--- src/rtl/dmem_access_ctrl_pkg.sv ---
// Shared definitions for the data-memory access controller.
package dmem_access_ctrl_pkg;

    // FSM state encoding
    localparam logic [1:0] ST_IDLE    = 2'd0;
    localparam logic [1:0] ST_REQ     = 2'd1;
    localparam logic [1:0] ST_WAIT_RD = 2'd2;
    localparam logic [1:0] ST_DONE    = 2'd3;

    typedef enum logic [1:0] {
        S_IDLE    = ST_IDLE,
        S_REQ     = ST_REQ,
        S_WAIT_RD = ST_WAIT_RD,
        S_DONE    = ST_DONE
    } dmem_state_e;

    // Default bus timeout and the counter width that can hold it
    localparam int DEF_TIMEOUT_CYCLES = 64;
    localparam int DEF_CNT_W          = 7;

endpackage

--- src/rtl/dmem_access_ctrl_timeout_cnt.sv ---
// Saturating bus-timeout counter. expired_o fires in the last allowed
// waiting cycle, so the access is aborted after exactly LIMIT cycles.
module dmem_timeout_cnt #(
    parameter int LIMIT = 64,
    parameter int CNT_W = 7
) (
    input  logic clk_i,
    input  logic rst_ni,
    input  logic clr_i,
    input  logic en_i,
    output logic expired_o
);
    localparam bit              ENABLED = (LIMIT > 0);
    localparam logic [CNT_W-1:0] SAT    = CNT_W'(LIMIT);
    localparam logic [CNT_W-1:0] LAST   = (LIMIT > 0) ? CNT_W'(LIMIT - 1) : '0;

    logic [CNT_W-1:0] cnt_q, cnt_d;

    // Next count: clear wins, otherwise count up while enabled, holding at LIMIT
    always_comb begin
        cnt_d = cnt_q;
        if (clr_i)
            cnt_d = '0;
        else if (en_i && cnt_q != SAT)
            cnt_d = cnt_q + 1'b1;
    end

    // Counter register
    always_ff @(posedge clk_i or negedge rst_ni) begin
        if (!rst_ni) cnt_q <= '0;
        else         cnt_q <= cnt_d;
    end

    assign expired_o = ENABLED & en_i & (cnt_q >= LAST);

endmodule

--- src/rtl/dmem_access_ctrl.sv ---
// Runs one aligned MEM-stage request against a variable-latency data memory,
// stalling the pipeline until it completes, times out, or is rejected.
module dmem_access_ctrl
    import dmem_access_ctrl_pkg::*;
#(
    parameter int TIMEOUT_CYCLES = DEF_TIMEOUT_CYCLES,
    parameter int CNT_W          = DEF_CNT_W
) (
    input  logic        i_clk,
    input  logic        i_rst_n,
    input  logic [31:0] i_req_addr,
    input  logic [31:0] i_req_wdata,
    input  logic [3:0]  i_req_mask,
    input  logic        i_req_ren,
    input  logic        i_req_wen,
    output logic        o_stall,
    output logic [31:0] o_rdata,
    output logic        o_rdata_valid,
    output logic        o_err,
    output logic [31:0] o_mem_addr,
    output logic [31:0] o_mem_wdata,
    output logic [3:0]  o_mem_mask,
    output logic        o_mem_ren,
    output logic        o_mem_wen,
    input  logic        i_mem_ready,
    input  logic        i_mem_rvalid,
    input  logic [31:0] i_mem_rdata
);
    dmem_state_e state_q;
    logic [31:0] rdata_q, mem_addr_q, mem_wdata_q;
    logic [3:0]  mem_mask_q;
    logic        rdata_valid_q, err_q, mem_ren_q, mem_wen_q;
    logic        req_any, illegal, waiting, cnt_clr, expired;

    assign req_any = i_req_ren | i_req_wen;
    // Both strobes, or a store that writes no byte, never reaches memory
    assign illegal = (i_req_ren & i_req_wen) | (i_req_wen & (i_req_mask == 4'h0));
    assign waiting = (state_q == S_REQ) || (state_q == S_WAIT_RD);
    assign cnt_clr = (state_q == S_IDLE) & req_any & ~illegal;

    // Stall must rise in the request cycle itself, so it is combinational
    assign o_stall = ((state_q == S_IDLE) & req_any) | waiting;

    dmem_timeout_cnt #(
        .LIMIT (TIMEOUT_CYCLES),
        .CNT_W (CNT_W)
    ) u_timeout (
        .clk_i     (i_clk),
        .rst_ni    (i_rst_n),
        .clr_i     (cnt_clr),
        .en_i      (waiting),
        .expired_o (expired)
    );

    // Access FSM with registered memory strobes and response pulses
    always_ff @(posedge i_clk or negedge i_rst_n) begin
        if (!i_rst_n) begin
            state_q       <= S_IDLE;
            rdata_q       <= '0;
            rdata_valid_q <= 1'b0;
            err_q         <= 1'b0;
            mem_addr_q    <= '0;
            mem_wdata_q   <= '0;
            mem_mask_q    <= '0;
            mem_ren_q     <= 1'b0;
            mem_wen_q     <= 1'b0;
        end else begin
            rdata_valid_q <= 1'b0;
            err_q         <= 1'b0;
            case (state_q)
                S_IDLE: begin
                    if (req_any) begin
                        if (illegal) begin
                            err_q   <= 1'b1;
                            rdata_q <= '0;
                            state_q <= S_DONE;
                        end else begin
                            mem_addr_q  <= i_req_addr;
                            mem_wdata_q <= i_req_wdata;
                            mem_mask_q  <= i_req_mask;
                            mem_ren_q   <= i_req_ren;
                            mem_wen_q   <= i_req_wen;
                            state_q     <= S_REQ;
                        end
                    end
                end
                S_REQ: begin
                    // A completing handshake beats a coincident timeout
                    if (i_mem_ready && mem_wen_q) begin
                        mem_wen_q <= 1'b0;
                        state_q   <= S_DONE;
                    end else if (i_mem_ready && mem_ren_q && i_mem_rvalid) begin
                        mem_ren_q     <= 1'b0;
                        rdata_q       <= i_mem_rdata;
                        rdata_valid_q <= 1'b1;
                        state_q       <= S_DONE;
                    end else if (expired) begin
                        mem_ren_q <= 1'b0;
                        mem_wen_q <= 1'b0;
                        err_q     <= 1'b1;
                        rdata_q   <= '0;
                        state_q   <= S_DONE;
                    end else if (i_mem_ready) begin
                        mem_ren_q <= 1'b0;
                        state_q   <= S_WAIT_RD;
                    end
                end
                S_WAIT_RD: begin
                    if (i_mem_rvalid) begin
                        rdata_q       <= i_mem_rdata;
                        rdata_valid_q <= 1'b1;
                        state_q       <= S_DONE;
                    end else if (expired) begin
                        err_q   <= 1'b1;
                        rdata_q <= '0;
                        state_q <= S_DONE;
                    end
                end
                // Request inputs here belong to the retiring instruction
                S_DONE:  state_q <= S_IDLE;
                default: state_q <= S_IDLE;
            endcase
        end
    end

    assign o_rdata       = rdata_q;
    assign o_rdata_valid = rdata_valid_q;
    assign o_err         = err_q;
    assign o_mem_addr    = mem_addr_q;
    assign o_mem_wdata   = mem_wdata_q;
    assign o_mem_mask    = mem_mask_q;
    assign o_mem_ren     = mem_ren_q;
    assign o_mem_wen     = mem_wen_q;

endmodule

--- config.mk ---
export PLATFORM = asap7
export DESIGN_NAME = dmem_access_ctrl
export DESIGN_NICKNAME = d
export VERILOG_FILES = /design/src/rtl/dmem_access_ctrl_pkg.sv /design/src/rtl/dmem_access_ctrl_timeout_cnt.sv /design/src/rtl/dmem_access_ctrl.sv
export SDC_FILE = /design/constraint.sdc
export NUM_CORES = 1
export LEC_CHECK = 0
export BUFFER_PORTS_ARGS = -buffer_cell BUFx2_ASAP7_75t_R
export CAP_MARGIN = 10
export CORE_UTILIZATION = 30
export CORNER = BC
export DETAILED_ROUTE_END_ITERATION = 8
export GPL_TIMING_DRIVEN = 0
export HOLD_SLACK_MARGIN = 15.0
export PLACE_DENSITY = 0.61
export SLEW_MARGIN = 20
export SYNTH_ARGS = -nofsm -noshare
export SYNTH_HDL_FRONTEND = slang
export SYNTH_SLANG_ARGS = --single-unit
export TNS_END_PERCENT = 10
--- constraint.sdc ---
# times in ps, capacitances in fF
create_clock -name i_clk -period 178 [get_ports i_clk]
set_clock_uncertainty 15 [all_clocks]
set_input_delay 8.9 -clock i_clk [delete_from_list [all_inputs] [get_ports i_clk]]
set_output_delay 8.9 -clock i_clk [all_outputs]
set_load 3 [all_outputs]
--- asap7_excerpts/config.mk ---
# From asap7/config.mk (excerpt)
# The design's config.mk overrides what is set with ?=.
export DONT_USE_CELLS          = *x1p*_ASAP7* *xp*_ASAP7*
export DONT_USE_CELLS          += SDF* ICG*
export MIN_ROUTING_LAYER       ?= M2
export MIN_CLK_ROUTING_LAYER   ?= M4
export MAX_ROUTING_LAYER       ?= M7
--- asap7_excerpts/tech.lef ---
# From asap7/lef/asap7_tech_1x_201209.lef (excerpt)
LAYER M2
  TYPE ROUTING ;
  DIRECTION HORIZONTAL ;
  WIDTH 0.018 ;
  PITCH 0.045 0.036 ;
END M2
LAYER M3
  TYPE ROUTING ;
  DIRECTION VERTICAL ;
  PITCH 0.036 ;
  WIDTH 0.018 ;
END M3
LAYER M4
  TYPE ROUTING ;
  DIRECTION HORIZONTAL ;
  PITCH 0.048 ;
  WIDTH 0.024 ;
END M4
LAYER M5
  TYPE ROUTING ;
  DIRECTION VERTICAL ;
  PITCH 0.048 ;
  WIDTH 0.024 ;
END M5
LAYER M6
  TYPE ROUTING ;
  DIRECTION HORIZONTAL ;
  PITCH 0.064 ;
  WIDTH 0.032 ;
END M6
LAYER M7
  TYPE ROUTING ;
  DIRECTION VERTICAL ;
  PITCH 0.064 ;
  WIDTH 0.032 ;
  TYPE ROUTING ;
  DIRECTION VERTICAL ;
END M7
# From asap7/lef/asap7sc7p5t_28_R_1x_220121a.lef (excerpt)
SITE asap7sc7p5t
  CLASS CORE ;
  SIZE 0.054 BY 0.270 ;
END asap7sc7p5t
--- asap7_excerpts/setRC.tcl ---
# From asap7/setRC.tcl (excerpt)
# kohm/um and fF/um, for estimates until the routed wires are extracted.
set_layer_rc -layer M2 -resistance 4.62311E-02 -capacitance 1.84542E-01
set_layer_rc -layer M3 -resistance 3.63251E-02 -capacitance 1.53955E-01
set_layer_rc -layer M4 -resistance 2.03083E-02 -capacitance 1.89434E-01
set_layer_rc -layer M5 -resistance 1.93005E-02 -capacitance 1.71593E-01
set_layer_rc -layer M6 -resistance 1.18619E-02 -capacitance 1.76146E-01
set_layer_rc -layer M7 -resistance 1.25311E-02 -capacitance 1.47030E-01
set_wire_rc -signal -resistance 3.23151E-02 -capacitance 1.73323E-01
set_wire_rc -clock -resistance 5.13971E-02 -capacitance 1.44549E-01
--- asap7_excerpts/cells.lib ---
/* Parts of the Liberty data used for synthesis and timing (excerpt, values as in the source). It
   holds, for a selection of cell families, the type with the most instances after synthesis (run
   1). It also covers part of the worst setup path after synthesis (run 1). Delay tables are given
   for some arcs of that path, cut to the rows and columns near its slews and loads. Where several
   tables fit an arc's edges, the slowest sets its delay; tables that set no delay on this path are
   left out. Units and nominal conditions, the same in each file, are given once. Other cells,
   attributes and tables are omitted. */
/* asap7/lib/NLDM/asap7sc7p5t_INVBUF_RVT_FF_nldm_220122.lib.gz */
library (asap7sc7p5t_INVBUF_RVT_FF_nldm_211120) {
  delay_model : table_lookup;
  capacitive_load_unit (1,ff);
  leakage_power_unit : "1pW";
  time_unit : "1ps";
  voltage_unit : "1V";
  nom_temperature : 0;
  nom_voltage : 0.77;
  operating_conditions (PVT_0P77V_0C) {
    process : 1;
    temperature : 0;
    voltage : 0.77;
  }
  lu_table_template (delay_template_7x7_x1) {
    variable_1 : input_net_transition;
    variable_2 : total_output_net_capacitance;
  }
  cell (BUFx6f_ASAP7_75t_R) {
    area : 0.1458;
    pin (Y) {
      direction : output;
      function : "A";
      max_capacitance : 184.32;
      timing () {
        related_pin : "A";
        timing_sense : positive_unate;
        timing_type : combinational;
        cell_fall (delay_template_7x7_x1) {
          index_1 ("10, 20");
          index_2 ("2.88, 5.76, 11.52");
          values ( \
            "13.3651, 14.9841, 17.745", \
            "16.4406, 18.0847, 20.795" \
          );
        }
      }
    }
    pin (A) {
      direction : input;
      capacitance : 1.33316;
      rise_capacitance : 1.33316;
      fall_capacitance : 1.32962;
    }
  }
  cell (INVx1_ASAP7_75t_R) {
    area : 0.04374;
    leakage_power () {
      value : 32.6162;
    }
    pin (Y) {
      direction : output;
      function : "!A";
      max_capacitance : 46.08;
    }
    pin (A) {
      direction : input;
      capacitance : 0.683716;
      rise_capacitance : 0.683678;
      fall_capacitance : 0.683716;
    }
  }
}
/* asap7/lib/NLDM/asap7sc7p5t_SIMPLE_RVT_FF_nldm_211120.lib.gz */
library (asap7sc7p5t_SIMPLE_RVT_FF_nldm_250407) {
  lu_table_template (delay_template_7x7) {
    variable_1 : input_net_transition;
    variable_2 : total_output_net_capacitance;
  }
  cell (AND2x2_ASAP7_75t_R) {
    area : 0.08748;
    cell_leakage_power : 91.3895;
    leakage_power () {
      value : 91.3895;
    }
    pin (Y) {
      direction : output;
      function : "(A * B)";
      max_capacitance : 92.16;
    }
    pin (A) {
      direction : input;
      capacitance : 0.565527;
      rise_capacitance : 0.565527;
      fall_capacitance : 0.554236;
    }
    pin (B) {
      direction : input;
      capacitance : 0.577011;
      rise_capacitance : 0.576139;
      fall_capacitance : 0.577011;
    }
  }
  cell (AND2x4_ASAP7_75t_R) {
    area : 0.1458;
    pin (Y) {
      direction : output;
      function : "(A * B)";
      max_capacitance : 184.32;
      timing () {
        related_pin : "B";
        timing_sense : positive_unate;
        timing_type : combinational;
        cell_rise (delay_template_7x7) {
          index_1 ("5, 10, 20");
          index_2 ("2.88, 5.76");
          values ( \
            "14.0492, 16.5452", \
            "15.5063, 17.9984", \
            "18.0845, 20.5913" \
          );
        }
      }
    }
    pin (A) {
      direction : input;
      capacitance : 1.12829;
      rise_capacitance : 1.12829;
      fall_capacitance : 1.10568;
    }
    pin (B) {
      direction : input;
      capacitance : 1.0873;
      rise_capacitance : 1.08537;
      fall_capacitance : 1.0873;
    }
  }
  cell (OR3x1_ASAP7_75t_R) {
    area : 0.08748;
    pin (Y) {
      direction : output;
      function : "(A) + (B) + (C)";
      max_capacitance : 46.08;
      timing () {
        related_pin : "C";
        timing_sense : positive_unate;
        timing_type : combinational;
        cell_fall (delay_template_7x7) {
          index_1 ("20, 40");
          index_2 ("0.72, 1.44, 2.88");
          values ( \
            "22.3352, 24.8895, 29.1497", \
            "24.8863, 27.5249, 31.9081" \
          );
        }
      }
    }
    pin (A) {
      direction : input;
      capacitance : 0.653695;
      rise_capacitance : 0.653695;
      fall_capacitance : 0.652467;
    }
    pin (B) {
      direction : input;
      capacitance : 0.613187;
      rise_capacitance : 0.60146;
      fall_capacitance : 0.613187;
    }
    pin (C) {
      direction : input;
      capacitance : 0.646268;
      rise_capacitance : 0.633163;
      fall_capacitance : 0.646268;
    }
  }
  cell (OR4x1_ASAP7_75t_R) {
    area : 0.10206;
    pin (Y) {
      direction : output;
      function : "(A) + (B) + (C) + (D)";
      max_capacitance : 46.08;
      timing () {
        related_pin : "D";
        timing_sense : positive_unate;
        timing_type : combinational;
        cell_fall (delay_template_7x7) {
          index_1 ("20, 40, 80");
          index_2 ("2.88, 5.76");
          values ( \
            "35.3639, 43.2724", \
            "37.8695, 45.8455", \
            "41.473, 49.6212" \
          );
        }
      }
    }
    pin (A) {
      direction : input;
      capacitance : 0.65693;
      rise_capacitance : 0.65693;
      fall_capacitance : 0.65538;
    }
    pin (B) {
      direction : input;
      capacitance : 0.613645;
      rise_capacitance : 0.602144;
      fall_capacitance : 0.613645;
    }
    pin (C) {
      direction : input;
      capacitance : 0.612334;
      rise_capacitance : 0.599666;
      fall_capacitance : 0.612334;
    }
    pin (D) {
      direction : input;
      capacitance : 0.630443;
      rise_capacitance : 0.61667;
      fall_capacitance : 0.630443;
    }
  }
  cell (XNOR2x1_ASAP7_75t_R) {
    area : 0.17496;
    pin (Y) {
      direction : output;
      function : "(A * B) + (!A * !B)";
      max_capacitance : 46.08;
      timing () {
        related_pin : "B";
        timing_sense : positive_unate;
        timing_type : combinational;
        when : "A";
        cell_fall (delay_template_7x7) {
          index_1 ("5, 10, 20");
          index_2 ("1.44, 2.88, 5.76, 11.52");
          values ( \
            "14.541, 17.7088, 23.6464, 35.2547", \
            "16.2106, 19.374, 25.3237, 36.9455", \
            "19.1772, 22.3421, 28.3124, 39.9252" \
          );
        }
      }
      timing () {
        related_pin : "B";
        timing_sense : non_unate;
        timing_type : combinational;
        cell_rise (delay_template_7x7) {
          index_1 ("10, 20");
          index_2 ("0.72, 1.44, 2.88");
          values ( \
            "8.69749, 10.626, 14.3929", \
            "10.4827, 12.7339, 16.782" \
          );
        }
      }
    }
    pin (A) {
      direction : input;
      capacitance : 1.68122;
      rise_capacitance : 1.63658;
      fall_capacitance : 1.68122;
    }
    pin (B) {
      direction : input;
      capacitance : 1.69924;
      rise_capacitance : 1.68495;
      fall_capacitance : 1.69924;
    }
  }
}
/* asap7/lib/NLDM/asap7sc7p5t_SEQ_RVT_FF_nldm_220123.lib */
library (asap7sc7p5t_SEQ_RVT_FF_nldm_220123) {
  lu_table_template (delay_template_7x7) {
    variable_1 : input_net_transition;
    variable_2 : total_output_net_capacitance;
  }
  cell (DFFASRHQNx1_ASAP7_75t_R) {
    area : 0.37908;
    leakage_power () {
      value : 190.671;
    }
    pin (QN) {
      direction : output;
      function : "IQN";
      max_capacitance : 46.08;
      timing () {
        related_pin : "CLK";
        timing_sense : non_unate;
        timing_type : rising_edge;
        cell_fall (delay_template_7x7) {
          index_1 ("5, 10");
          index_2 ("0.72, 1.44");
          values ( \
            "36.5224, 40.4407", \
            "38.0546, 41.9779" \
          );
        }
      }
    }
    pin (CLK) {
      direction : input;
      capacitance : 0.503152;
      rise_capacitance : 0.503152;
      fall_capacitance : 0.502958;
    }
    pin (D) {
      direction : input;
      capacitance : 0.623429;
      rise_capacitance : 0.623429;
      fall_capacitance : 0.620511;
    }
    pin (RESETN) {
      direction : input;
      capacitance : 0.802909;
      rise_capacitance : 0.802909;
      fall_capacitance : 0.800303;
    }
    pin (SETN) {
      direction : input;
      capacitance : 1.16446;
      rise_capacitance : 1.16211;
      fall_capacitance : 1.16446;
    }
    ff (IQN,IQNN) {
      clear : "!SETN";
      clocked_on : "CLK";
      next_state : "!D";
      preset : "!RESETN";
    }
  }
}
== Word level (Yosys, flattened, before mapping) ==
Index checks and enable logic that the tools add are counted.
Word-level totals
  logic and storage cells: 91
  output and inout port bits: 105
  bits in registers: 113
Cells by class
  bitwise logic cells: 9
  eq/ne operators: 13
  mux-type cells: 42
  reduce and logical (&&, ||, !) cells: 15
  add/subtract/negate cells: 1
  order comparisons: 1
Operators by type and width (number)
  32-bit 2-to-1 mux: 6
  32-bit one-hot mux with 3 select lines: 1
  1-bit 2-to-1 mux: 20
  2-bit 2-to-1 mux: 8
  7-bit 2-to-1 mux: 2
  5-bit AND reduction: 2
  2-bit inequality test (second input constant): 4
  2-bit one-hot mux with 4 select lines: 1
  7-bit by 1-bit adder with 7-bit output (second input constant): 1
  7-bit by 6-bit greater-or-equal comparator with 1-bit output (second input constant): 1
  7-bit inequality test (second input constant): 1
  3-bit inequality test (second input constant): 2
  1-bit one-hot mux with 2 select lines: 3
  3-bit AND reduction: 2
  1-bit bitwise AND: 5
  5-bit by 3-bit inequality test with 1-bit output (second input constant): 1
  2-bit equality test (second input constant): 2
  1-bit logical AND: 4
  4-bit zero test: 1
  4-bit by 3-bit inequality test with 1-bit output (second input constant): 1
  4-bit AND reduction: 1
  2-bit nonzero test: 2
  3-bit by 2-bit inequality test with 1-bit output (second input constant): 1
  1-bit bitwise OR: 3
  other kinds (6): 6

== Depth between registers and ports, before layout ==
Gate-level depths: netlist (run 1).
  word-level depth: 7
  depth in mapped cells: 7
  gate-level depth less buffers: 5

== Cells and area by module ==
Synthesis (run 1) repeated with hierarchy kept, for this count alone.
Unflattened totals
  cells, all modules: 495
  area total of the unflattened synthesis: 73.337 um^2
By module, submodules not included
  dmem_access_ctrl: seq. area each 40.182 um^2, times used 1, cells each 456, area an instance 67.316 um^2
  dmem_timeout_cnt: seq. area each 2.654 um^2, times used 1, cells each 39, area an instance 6.022 um^2

== Worst setup path before layout (run 1) ==
No wires, ideal clock.
  path type: flip-flop to flip-flop
  start: register state_q[0]
  end: register u_timeout.cnt_q[6]
  path slack: -22.0 ps
  data required time: 148.4 ps
  arrival: 170.5 ps
  stages on the path, launching flop included: 7
  setup time: 14.6 ps
  cells stage by stage: DFFASRHQNx1 BUFx6f XNOR2x1 OR4x1 OR3x1 XNOR2x1 AND2x4
Between the ends
  cells in the longest elaborated chain, start to end: 4
RTL lines
  start: declaration: line dmem_access_ctrl.sv:29  | dmem_state_e state_q;
  start signal: assignment: line dmem_access_ctrl.sv:58  | state_q <= S_IDLE;
  start signal: assignment: line dmem_access_ctrl.sv:76  | state_q <= S_DONE;
  start signal: assignment: line dmem_access_ctrl.sv:83  | state_q <= S_REQ;
  2-bit zero test, or another cell as far along: line dmem_access_ctrl.sv:39  | assign cnt_clr = (state_q == S_IDLE) & req_any & ~illegal;
  1-bit bitwise AND or 1-bit logical OR (tied branches): line dmem_access_ctrl.sv:39, dmem_access_ctrl.sv:38
  1-bit bitwise AND or 1-bit logical AND (tied branches): line dmem_access_ctrl.sv:39, dmem_access_ctrl_timeout_cnt.sv:24
  7-bit 2-to-1 mux or 2-bit nonzero test (tied branches)
  end signal: assignment: line dmem_access_ctrl_timeout_cnt.sv:31  | else cnt_q <= cnt_d;
  end: declaration: line dmem_access_ctrl_timeout_cnt.sv:17  | logic [CNT_W-1:0] cnt_q, cnt_d;
Parallel ways exist; a longest one is shown, timed or not.
A chain may end at the register's enable or synchronous reset.

== Worst setup path after layout (run 1) ==
  start: register state_q[1]
  end: register rdata_q[29] (netlist: o_rdata[29])
Between the ends
  cells in the longest elaborated chain, start to end: 7
RTL lines
  2-bit by 1-bit equality test with 1-bit output or 2-bit equality test (tied branches): line dmem_access_ctrl.sv:38, dmem_access_ctrl.sv:70
  1-bit logical OR: line dmem_access_ctrl.sv:38  | assign waiting = (state_q == S_REQ) || (state_q == S_WAIT_RD);
  1-bit bitwise AND: line dmem_access_ctrl_timeout_cnt.sv:34  | assign expired_o = ENABLED & en_i & (cnt_q >= LAST);
  32-bit 2-to-1 mux (3 in series)
  32-bit one-hot mux with 3 select lines: line dmem_access_ctrl.sv:70  | case (state_q)
  end signal: assignment: line dmem_access_ctrl.sv:94  | rdata_q <= i_mem_rdata;
  end signal: assignment: line dmem_access_ctrl.sv:110  | rdata_q <= i_mem_rdata;
  end: declaration: line dmem_access_ctrl.sv:30  | logic [31:0] rdata_q, mem_addr_q, mem_wdata_q;
Parallel ways exist; a longest one is shown, timed or not. The select of a mux whose other input is x is not followed.

== The excerpt's cells in the synthesized netlist (run 1) ==
Instances and area
  DFFASRHQNx1: number 113, area of all instances 42.836 um^2
  INVx1: number 110, area of all instances 4.811 um^2
  AND2x2: number 67, area of all instances 5.861 um^2
  BUFx6f: number 9, area of all instances 1.312 um^2
  OR3x1: number 6, area of all instances 0.525 um^2
  OR4x1: number 3, area of all instances 0.306 um^2
  XNOR2x1: number 2, area of all instances 0.350 um^2
  AND2x4: number 1, area of all instances 0.146 um^2
  types not in the excerpt (26): number 168, area of all instances 18.181 um^2
  total: number 479, area of all instances 74.329 um^2

== Worst setup path after synthesis (run 1), arc by arc ==
No wires, ideal clock.
Start of the path
  path type: flip-flop to flip-flop
  clock arrival at the launching flip-flop: 0.0 ps
Arc by arc
  DFFASRHQNx1: arc CLK to QN, edges rise to fall, slew at the input 0.0 ps, fanout 1, load 1.33 fF, cell delay 38.3 ps
  BUFx6f: arc A to Y, edges fall to fall, slew at the input 18.3 ps, fanout 9, load 9.16 fF, cell delay 19.2 ps
  XNOR2x1: arc B to Y, edges fall to fall, slew at the input 11.4 ps, fanout 6, load 4.62 fF, cell delay 23.4 ps
  OR4x1: arc D to Y, edges fall to fall, slew at the input 25.9 ps, fanout 4, load 2.90 fF, cell delay 36.2 ps
  OR3x1: arc C to Y, edges fall to fall, slew at the input 21.1 ps, fanout 2, load 2.30 fF, cell delay 27.6 ps
  XNOR2x1: arc B to Y, edges fall to rise, slew at the input 16.6 ps, fanout 1, load 1.09 fF, cell delay 11.0 ps
  AND2x4: arc B to Y, edges rise to rise, slew at the input 15.2 ps, fanout 1, load 0.62 fF, cell delay 14.9 ps
End of the path
  arrival: 170.5 ps
  data required time: 148.4 ps
  path slack: -22.0 ps

==> results of run 1 <==
==> cell type report <==
| class | count | share of cell area, % |
|---|---|---|
| Buffer | 23 | 2.23 |
| Sequential cell | 113 | 31.3 |
| Clock buffer | 26 | 3.60 |
| Tie cell | 113 | 3.61 |
| Clock inverter | 6 | 0.351 |
| Tap cell | 116 | 2.47 |
| Multi-Input combinational cell | 230 | 17.4 |
| Inverter | 112 | 3.61 |
| Timing Repair Buffer | 652 | 35.4 |
==> placed cells by master (no fill, tap or decap), types with 5 or more instances in the layout <==
master       instances
AND3x1               7
AO22x2              30
OR3x1                6
TIEHIx1            113
OA21x2               9
NAND2x1              7
BUFx10              16
AND2x2              67
BUFx2              642
BUFx6f              16
AO21x2              60
DFFASRHQNx1        113
INVx1              110
AO21x1              12
BUFx3               12
BUFx12               5
==> tightest hold or removal path, cell delays in order <==
cell and delay (ps):
BUFx2 11, BUFx2 13, AO21x2 17
==> final timing paths <==
| path | slack [ps] | cells after the start | end | from |
|---|---|---|---|---|
| worst max-delay path | -32 | 8 | o_rdata[29] | state_q[1] |
| worst min-delay path | -38 | 3 | o_mem_mask[3] | i_req_mask[3] |
| worst max register to register | -32 | 8 | o_rdata[29] | state_q[1] |
| worst min register to register | 32 | 2 | o_rdata[14] | o_rdata[14] |
| max in group asynchronous | 35 | 8 | o_mem_wdata[19] | i_rst_n |
| min in group asynchronous | 27 | 7 | o_rdata[7] | i_rst_n |
==> power by group through the flow <==
stage	combinational [mW]	clock [mW]	sequential (mW)
floorplan	2.10	0	1.68
global placement	2.80	0	1.69
detailed placement	2.81	0	1.69
CTS	3.09	1.22	1.67
global route	3.37	1.25	1.70
finish	3.25	1.21	1.68
==> stage by stage <==
step                setup WS, ps  util (%)  TNS, ps  hold WS (ps)  instances
finish                     -31.9      55.7    -2631         -38.3       1391
global route               -36.1      55.7    -3264         -41.0       1391
CTS                        -28.0      48.7    -2401         -52.8       1158
detailed placement         -32.5      40.1    -2458          8.83        919
global placement           -31.7      39.8    -2411          8.93        917
floorplan                  -21.9         -    -1248         -23.0        591
==> timing repair <==
item	in CTS	in global routing
pin swaps	11	2
hold buffers	194	233
setup buffers	10	0
endpoints found under the hold margin	226	113
gates resized for setup	20	4
setup endpoints to repair	113	114
gates cloned	3	0
==> per-layer routing <==
layer,vias up,track usage (%),share of wire [%]
M7,-,0,0
M6,0,0,0
M5,0,2.40,3.6
M4,115,3.89,12
M3,487,13.7,49
M2,3956,17.2,36
M1,2953,-,-
==> cell families (layout without fill, tap and decap cells) <==
family,Yosys count,count (layout),synth area share [%]
xor+xnor,2,2,0.471
other cells,1,113,0.0588
flops,113,113,57.6
simple gates,102,102,12.4
compound gates,126,126,19.2
buf+inv,135,819,10.2
==> registers in the layout (all words and copies together), names as in the netlist, 2 cells and up <==
name,flops
o_mem_addr,32
o_mem_mask,4
o_mem_wdata,32
o_rdata,32
state_q,2
u_timeout.cnt_q,7
==> results.md, run 1 <==
* Outcome: complete, but fails checks
* Violated checks: negative hold slack, negative setup slack
* Cell variety after synth at 34
* VDD IR-drop max at 14.3 mV
* Multi-input gate area at 23.9 sq um
* Hold Slack at -38.3 ps
* Sw frac at 34.3%
* Total grt overflow at 0
* Worst Tran Pin Value at 144 ps
* Detail Route Antenna Nets at 0
* CTS Buf Count at 17
* Max-Cap Viols at 0
* Slowest cell on the critical path: DFFASRHQNx1
* Hold Crit Class: input port to register
* CTS sink count at 113
* Cell type with the largest total area after synthesis: DFFASRHQNx1
* Crit path kind: register to register
* TritonCTS clock tree: done
* Startpoint types: register
* Area after DPL at 98.6 sq um
* WL M4 at 278 um
* Total power at 6.13 mW
* Clk buf depth at 2
* Routed WL at 2.33 mm
* Clock transition at path regs at 11 ps
* Top-count cell post-synth: DFFASRHQNx1
* Unrepaired setup endpoints after global routing: true
* # port buffers at 210
* DRT iter0 DRCs at 92
* Crit. End Element: register
* Seq cells post-synth at 113
* Max Freq at 4.76 GHz
* Top Family by Delay on Critical Path: buffers and inverters
* Pint at 4.03 mW
* Vert. Die Dim at 17.7 um
* Number of remaining DRC errors at 0
* Io pins at 211
* M2 wire length at 832 um
* Most used cell, CP: BUFx6f
* Switch Pwr at 2.10 mW
* Slowest stage delay, CP at 45 ps
* Routed vias/inst at 5.40
* Rel. slew slack at 54.8%
* Largest net degree at the start of global routing at 47
* Share of cells above drive strength 1 at 69.4%
* CP bufs+invs at 4
* Average routed wire per standard cell at 1.67 um
* Post-route worst setup slack at -31.9 ps
* PD cells at 44700 nW/um^2
* Vias post-DR at 7511
* CP cell instances: BUFx6f -> BUFx6f -> OR3x1 -> OA21x2 -> OAI22x1 -> BUFx6f -> BUFx4f -> AO22x2
* CTS H-Tree Depth at 4
* YS warnings at 1
* Area Overhead vs Synth at 84.3%
* Cells after synthesis at 479
* Top cells by area in the synthesized netlist: DFFASRHQNx1 (58%), AO21x2 (8.2%), AND2x2 (7.9%)
* Hpwl dp at 1.34 mm
* Antenna cell count at 0
* First-pass GRT wire length at 3.07 mm
* Post-Syn Area at 74.3 sq um
* Final Max Tran Viols at 0
* Finish-stage setup viols at 114
* Worst EP arrival at 241 ps
* Crit share post-route at 118%
* Iteration count of the initial detailed-routing pass at 3
* Initial core utilization at 30.2%
* Final hold violation count at 59
* Clk pwr share at 19.7%
* Leak at 71.5 nW
* Die area at 315 sq um
* Nets at 1368
* Mean Syn Cell Area at 0.155 sq um
* Root Buffer Master: BUFx4
* Final instance area at 137 sq um
* Gp weighted congestion at 0.542
* # rows at 58
* Overall global routing resource usage at 7.51%
* Sequential-to-total area share from yosys stat at 57.6%
* Combinational power share at 53.0%
* DR WL M3 at 1.13 mm
* Sequential Area at 42.8 sq um
* Fillers at 1152
* CP max FO at 8
* Register share of total power at 27.4%
* Synth Flop Type: DFFASRHQNx1
* Clock latency on the worst-skew pair at 61 ps
* Core area at 246 sq um
* Share of the synthesized area in the top cell type at 57.6%
* Die W at 17.7 um
* Crit path time final at 210 ps
* Worst Path Required at 209 ps
* Post-synth ARST share at 100%
* Post-synth top cells: DFFASRHQNx1 (113), INVx1 (110), AND2x2 (67)
* Vias in the first global route at 6140
(Power assumes the default switching activity.)
==> run 2: changes to the inputs <==
--- a/config.mk
+++ b/config.mk
@@ -12,7 +12,7 @@
 export DETAILED_ROUTE_END_ITERATION = 8
 export GPL_TIMING_DRIVEN = 0
 export HOLD_SLACK_MARGIN = 15.0
-export PLACE_DENSITY = 0.61
+export PLACE_DENSITY = 0.62
 export SLEW_MARGIN = 20
 export SYNTH_ARGS = -nofsm -noshare
 export SYNTH_HDL_FRONTEND = slang
==> results.md, run 2 (synthesis results as in run 1) <==
* Total power at 6.03 mW (-1.7%)
* Die area at 315 sq um (unchanged)
* Largest net degree at the start of global routing at 42 (-11%)
* CP cell instances: BUFx6f -> BUFx6f -> OR3x1 -> OA21x2 -> OAI22x1 -> BUFx3 -> AO22x2
* Vias post-DR at 7528 (+0.23%)
* Number of remaining DRC errors at 0 (unchanged)
* TritonCTS clock tree: done
* Iteration count of the initial detailed-routing pass at 4 (+1)
* Clock latency on the worst-skew pair at 61 ps (about the same)
* Overall global routing resource usage at 7.41% (-0.097 points)
* Detail Route Antenna Nets at 0 (unchanged)
* First-pass GRT wire length at 3.05 mm (-0.78%)
* Violated checks: negative hold slack, negative setup slack
* Final hold violation count at 79 (+34%)
* Dpl cells at 919 (unchanged)
* # port buffers at 210 (unchanged)
* VDD IR-drop max at 12.1 mV (-15%)
* Finish-stage setup viols at 111 (-2.6%)
* Crit. End Element: register
* Routed WL at 2.33 mm (+0.13%)
* Crit share post-route at 117% (-0.93 points)
* Area Overhead vs Synth at 83.4%
* CTS H-Tree Depth at 4 (unchanged)
* Slowest stage delay, CP at 45 ps (about the same)
* Worst EP arrival at 238 ps (-3 ps)
* Crit path time final at 208 ps (-1.65 ps)
* Crit path kind: register to register
* Outcome: complete, but fails checks
* Most used cell, CP: BUFx6f
* Worst R2R End: o_rdata[30]
* Unrepaired setup endpoints after global routing: true
* Total grt overflow at 0 (unchanged)
* Hold Slack at -37.6 ps (+0.718 ps)
* CTS Buf Count at 17 (unchanged)
* Area after DPL at 98.6 sq um (unchanged)
* Share of cells above drive strength 1 at 69.3% (about the same)
* DRT iter0 DRCs at 137 (+49%)
* Commonest non-fill, non-tap cell in the layout: BUFx2
* Initial core utilization at 30.2% (unchanged)
* Post-route worst setup slack at -30.3 ps (+1.65 ps)
* Clk buf depth at 2 (unchanged)
* Core area at 246 sq um (unchanged)
* Die W at 17.7 um (unchanged)
* Worst min-delay path startpoint: i_req_mask[3]
* CP Depth at 7 (-1)
* Hold path cells at 3 (unchanged)
* Routed vias/inst at 5.44 (+0.66%)
* PD cells at 44200 nW/um^2 (-1.2%)
* Top Family by Delay on Critical Path: buffers and inverters
* Slowest cell on the critical path: DFFASRHQNx1
* Antenna cell count at 0 (unchanged)
* Max Freq at 4.80 GHz (+0.79%)
* Finished Layout Cells at 1385 (-0.43%)
* Nets at 1366 (-0.15%)
* Final TNS setup at -2510 ps (+121 ps)
* CTS sink count at 113 (unchanged)
* Gp weighted congestion at 0.529 (-2.5%)
* Startpoint types: register
* CP bufs+invs at 3 (-1)
* Final instance area at 136 sq um (-0.48%)
* Reg2reg path depth at 7 (-1)
* Root Buffer Master: BUFx4
* Final Max Tran Viols at 0 (unchanged)
* Max-Cap Viols at 0 (unchanged)
* Vias in the first global route at 6295 (+2.5%)
* Most frequent cells in the layout: BUFx2 (637), DFFASRHQNx1 (113), TIEHIx1 (113)
* Vert. Die Dim at 17.7 um (unchanged)
* Average routed wire per standard cell at 1.68 um (+0.56%)
* Leak at 70.9 nW (-0.83%)
* # rows at 58 (unchanged)
* CP max FO at 10 (+2)
* Reg2reg start: state_q[1]
* Worst Path Required at 208 ps (about the same)
* Worst Tran Pin Value at 140 ps (-4.15 ps)
* R2r setup slk at -30 ps (+2 ps)
* Hold Crit Class: input port to register
* Io pins at 211 (unchanged)
* Hpwl dp at 1.33 mm (-0.70%)
* Worst min-delay path endpoint: o_mem_mask[3]
* Clock transition at path regs at 10 ps (about the same)
* Rel. slew slack at 56.1% (+1.3 points)
-- run 2: area by class of cell --
cell class	count	area, sq um
tie cells	113	4.94
clock inverters	3	0.233
well taps	116	3.38
multi-input cells	230	23.9
fillers	1144	110
repair buffers	650	48.2
inverters	112	4.94
flip-flops and latches	113	42.8
plain buffers	23	3.09
clock buffers	25	4.80
-- run 2: worst register-to-register path, stage by stage, from the launching register on --
cell and delay, ps:
DFFASRHQNx1 45, BUFx6f 18, BUFx6f 14, OR3x1 24
OA21x2 15, OAI22x1 17, BUFx3 26, AO22x2 19
-- run 2: worst max-delay path by stage --
stage / from / endpoint / slack (ps)
2_1_floorplan: state_q[0] / u_timeout.cnt_q[6] / -22
3_3_place_gp: state_q[0] / o_rdata[8] / -31
3_5_place_dp: state_q[0] / o_rdata[8] / -32
4_1_cts: state_q[1] / o_stall / -31
5_1_grt: state_q[1] / o_stall / -37
6_report: state_q[1] / o_rdata[30] / -30
-- run 2: stage by stage --
stage	setup WS [ps]	utilization, %
finish	-30.3	55.4
global route	-36.8	55.4
CTS	-30.7	48.3
detailed placement	-32.0	40.1
global placement	-31.1	39.8
floorplan	-21.9	-
-- run 2: timing repair --
item,in CTS,in global routing
setup buffers,9,4
endpoints found under the setup margin,113,114
pin swaps,9,5
resized for setup,15,4
endpoints found under the hold margin,226,113
hold buffers,192,233
-- run 2: routing by layer --
layer	track usage [%]	wire length [um]	up-vias
M3	13.9	1160	499
M5	2.59	81	0
M1	-	-	2945
M2	16.4	807	3974
M4	3.75	284	110
M6	0	0	0
M7	0	0	-
-- run 2: power by group --
part           switching (mW)  internal, mW  total, mW  leakage (nW)
combinational            1.51          1.69       3.20          53.7
clock                   0.395         0.752       1.15          4.68
sequential              0.148          1.53       1.68          12.6
==> run 3: changes to the inputs <==
--- a/config.mk
+++ b/config.mk
@@ -13,6 +13,7 @@
 export GPL_TIMING_DRIVEN = 0
 export HOLD_SLACK_MARGIN = 15.0
 export PLACE_DENSITY = 0.62
+export RECOVER_POWER = 25
 export SLEW_MARGIN = 20
 export SYNTH_ARGS = -nofsm -noshare
 export SYNTH_HDL_FRONTEND = slang
==> results.md, run 3 (synthesis results as in run 1) <==
* Final hold violation count at 75 (-5.1%)
* Most frequent cells in the layout: BUFx2 (640), DFFASRHQNx1 (113), TIEHIx1 (113)
* Max-Cap Viols at 0 (unchanged)
* Startpoint types: register
* Total power at 6.02 mW (about the same)
* Initial core utilization at 30.2% (unchanged)
* PD cells at 44300 nW/um^2 (+0.29%)
* Slowest stage delay, CP at 45 ps (about the same)
* Clk buf depth at 2 (unchanged)
* Iteration count of the initial detailed-routing pass at 4 (unchanged)
* Gp weighted congestion at 0.529 (unchanged)
* Vias post-DR at 7519 (-0.12%)
* CTS H-Tree Depth at 4 (unchanged)
* Most used cell, CP: BUFx6f
* Detail Route Antenna Nets at 0 (unchanged)
* DRT iter0 DRCs at 131 (-4.4%)
* Max Freq at 4.80 GHz (-0.13%)
* Outcome: complete, but fails checks
* Core area at 246 sq um (unchanged)
* Routed WL at 2.33 mm (about the same)
* Hold Slack at -37.7 ps (-0.0994 ps)
* Violated checks: negative hold slack, negative setup slack
* Final instance area at 136 sq um (-0.37%)
* Crit. End Element: register
* # port buffers at 210 (unchanged)
* Hpwl dp at 1.33 mm (unchanged)
* Die area at 315 sq um (unchanged)
* CP bufs+invs at 3 (unchanged)
* Worst Tran Pin Value at 170 ps (+30.1 ps)
* Crit share post-route at 117% (+0.16 points)
* Worst EP arrival at 239 ps (about the same)
* TritonCTS clock tree: done
* Finish-stage setup viols at 111 (unchanged)
* Antenna cell count at 0 (unchanged)
* VDD IR-drop max at 12.1 mV (about the same)
* Leak at 70.3 nW (-0.83%)
* # rows at 58 (unchanged)
* Final Max Tran Viols at 0 (unchanged)
* Crit path kind: register to register
* Unrepaired setup endpoints after global routing: true
* Root Buffer Master: BUFx4
* First-pass GRT wire length at 3.05 mm (unchanged)
* Share of cells above drive strength 1 at 69.3% (unchanged)
* Slowest cell on the critical path: DFFASRHQNx1
* Clock transition at path regs at 10 ps (about the same)
* Overall global routing resource usage at 7.41% (unchanged)
* CTS Buf Count at 17 (unchanged)
* Die W at 17.7 um (unchanged)
* Io pins at 211 (unchanged)
* Average routed wire per standard cell at 1.68 um (about the same)
* CP max FO at 10 (unchanged)
* Number of remaining DRC errors at 0 (unchanged)
* Hold Crit Class: input port to register
* Area Overhead vs Synth at 82.8%
* Nets at 1366 (unchanged)
* CTS sink count at 113 (unchanged)
* Clock latency on the worst-skew pair at 61 ps (about the same)
* Total grt overflow at 0 (unchanged)
* Largest net degree at the start of global routing at 42 (unchanged)
* Top Family by Delay on Critical Path: buffers and inverters
* Crit path time final at 209 ps (+0.279 ps)
* Rel. slew slack at 46.7% (-9.4 points)
* Post-route worst setup slack at -30.5 ps (-0.279 ps)
* R2r setup slk at -31 ps (about the same)
* Routed vias/inst at 5.43 (-0.12%)
* Vias in the first global route at 6295 (unchanged)
* Final TNS setup at -2518 ps (-8.46 ps)
* Area after DPL at 98.6 sq um (unchanged)
* CP cell instances: BUFx6f -> BUFx6f -> OR3x1 -> OA21x2 -> OAI22x1 -> BUFx3 -> AO22x2
* Commonest non-fill, non-tap cell in the layout: BUFx2
* Post-layout util at 55.2% (-0.21 points)
* Vert. Die Dim at 17.7 um (unchanged)
* Worst Path Required at 208 ps (about the same)
[run 3: changes by cell type in the layout (fill, tap and decap cells not counted)]
cell | previous run | this run
BUFx3 | 19 | 18
BUFx16f | 2 | 0
BUFx2 | 637 | 640
[run 3: worst paths after layout]
path                          startpoint              to  cells past startpoint
setup / recovery              state_q[1]     o_rdata[12]                      7
min in group asynchronous        i_rst_n     o_rdata[26]                      7
setup reg to reg              state_q[1]     o_rdata[12]                      7
max in group asynchronous        i_rst_n  o_mem_wdata[2]                      8
hold / removal             i_req_mask[3]   o_mem_mask[3]                      3
hold reg to reg              o_rdata[20]     o_rdata[20]                      2
[run 3: metrics by stage]
step | cells | setup slack [ps] | hold WS [ps]
2_1_floorplan | 591 | -21.9 | -23.0
6_report | 1385 | -30.5 | -37.7
3_3_place_gp | 917 | -31.1 | 8.66
4_1_cts | 1148 | -30.7 | -52.3
3_5_place_dp | 919 | -32.0 | 6.87
5_1_grt | 1385 | -36.8 | -41.3
[run 3: layout make-up]
class / instances / area, sq um
Buffer: 23 / 3.09
Tap cell: 116 / 3.38
Clock buffer: 25 / 4.80
Timing Repair Buffer: 650 / 47.7
Tie cell: 113 / 4.94
Fill cell: 1149 / 110
Inverter: 112 / 4.94
Clock inverter: 3 / 0.233
Multi-Input combinational cell: 230 / 23.9
Sequential cell: 113 / 42.8
[run 3: power by group]
part / leakage [nW] / switching [mW] / internal [mW]
clock network: 4.68 / 0.395 / 0.752
logic: 53.1 / 1.51 / 1.68
registers: 12.6 / 0.148 / 1.53
total: 70.3 / 2.06 / 3.97
[run 3: tightest hold or removal path: stages]
cell	delay (ps)
BUFx2	10
BUFx2	13
AO21x2	16
[run 3: timing repair]
| action | in CTS | in global routing |
|---|---|---|
| pin swaps | 9 | 5 |
| gates resized for setup | 15 | 4 |
| setup buffers | 9 | 4 |
| endpoints found under the hold margin | 226 | 113 |
| hold buffers | 192 | 233 |
| endpoints found under the setup margin | 113 | 114 |
[run 3: layer usage]
metal | vias up | wire length, um | track usage [%]
M6 | 0 | 0 | 0
M1 | 2945 | - | -
M3 | 498 | 1160 | 13.9
M2 | 3961 | 805 | 16.4
M5 | 0 | 83 | 2.59
M7 | - | 0 | 0
M4 | 115 | 283 | 3.75
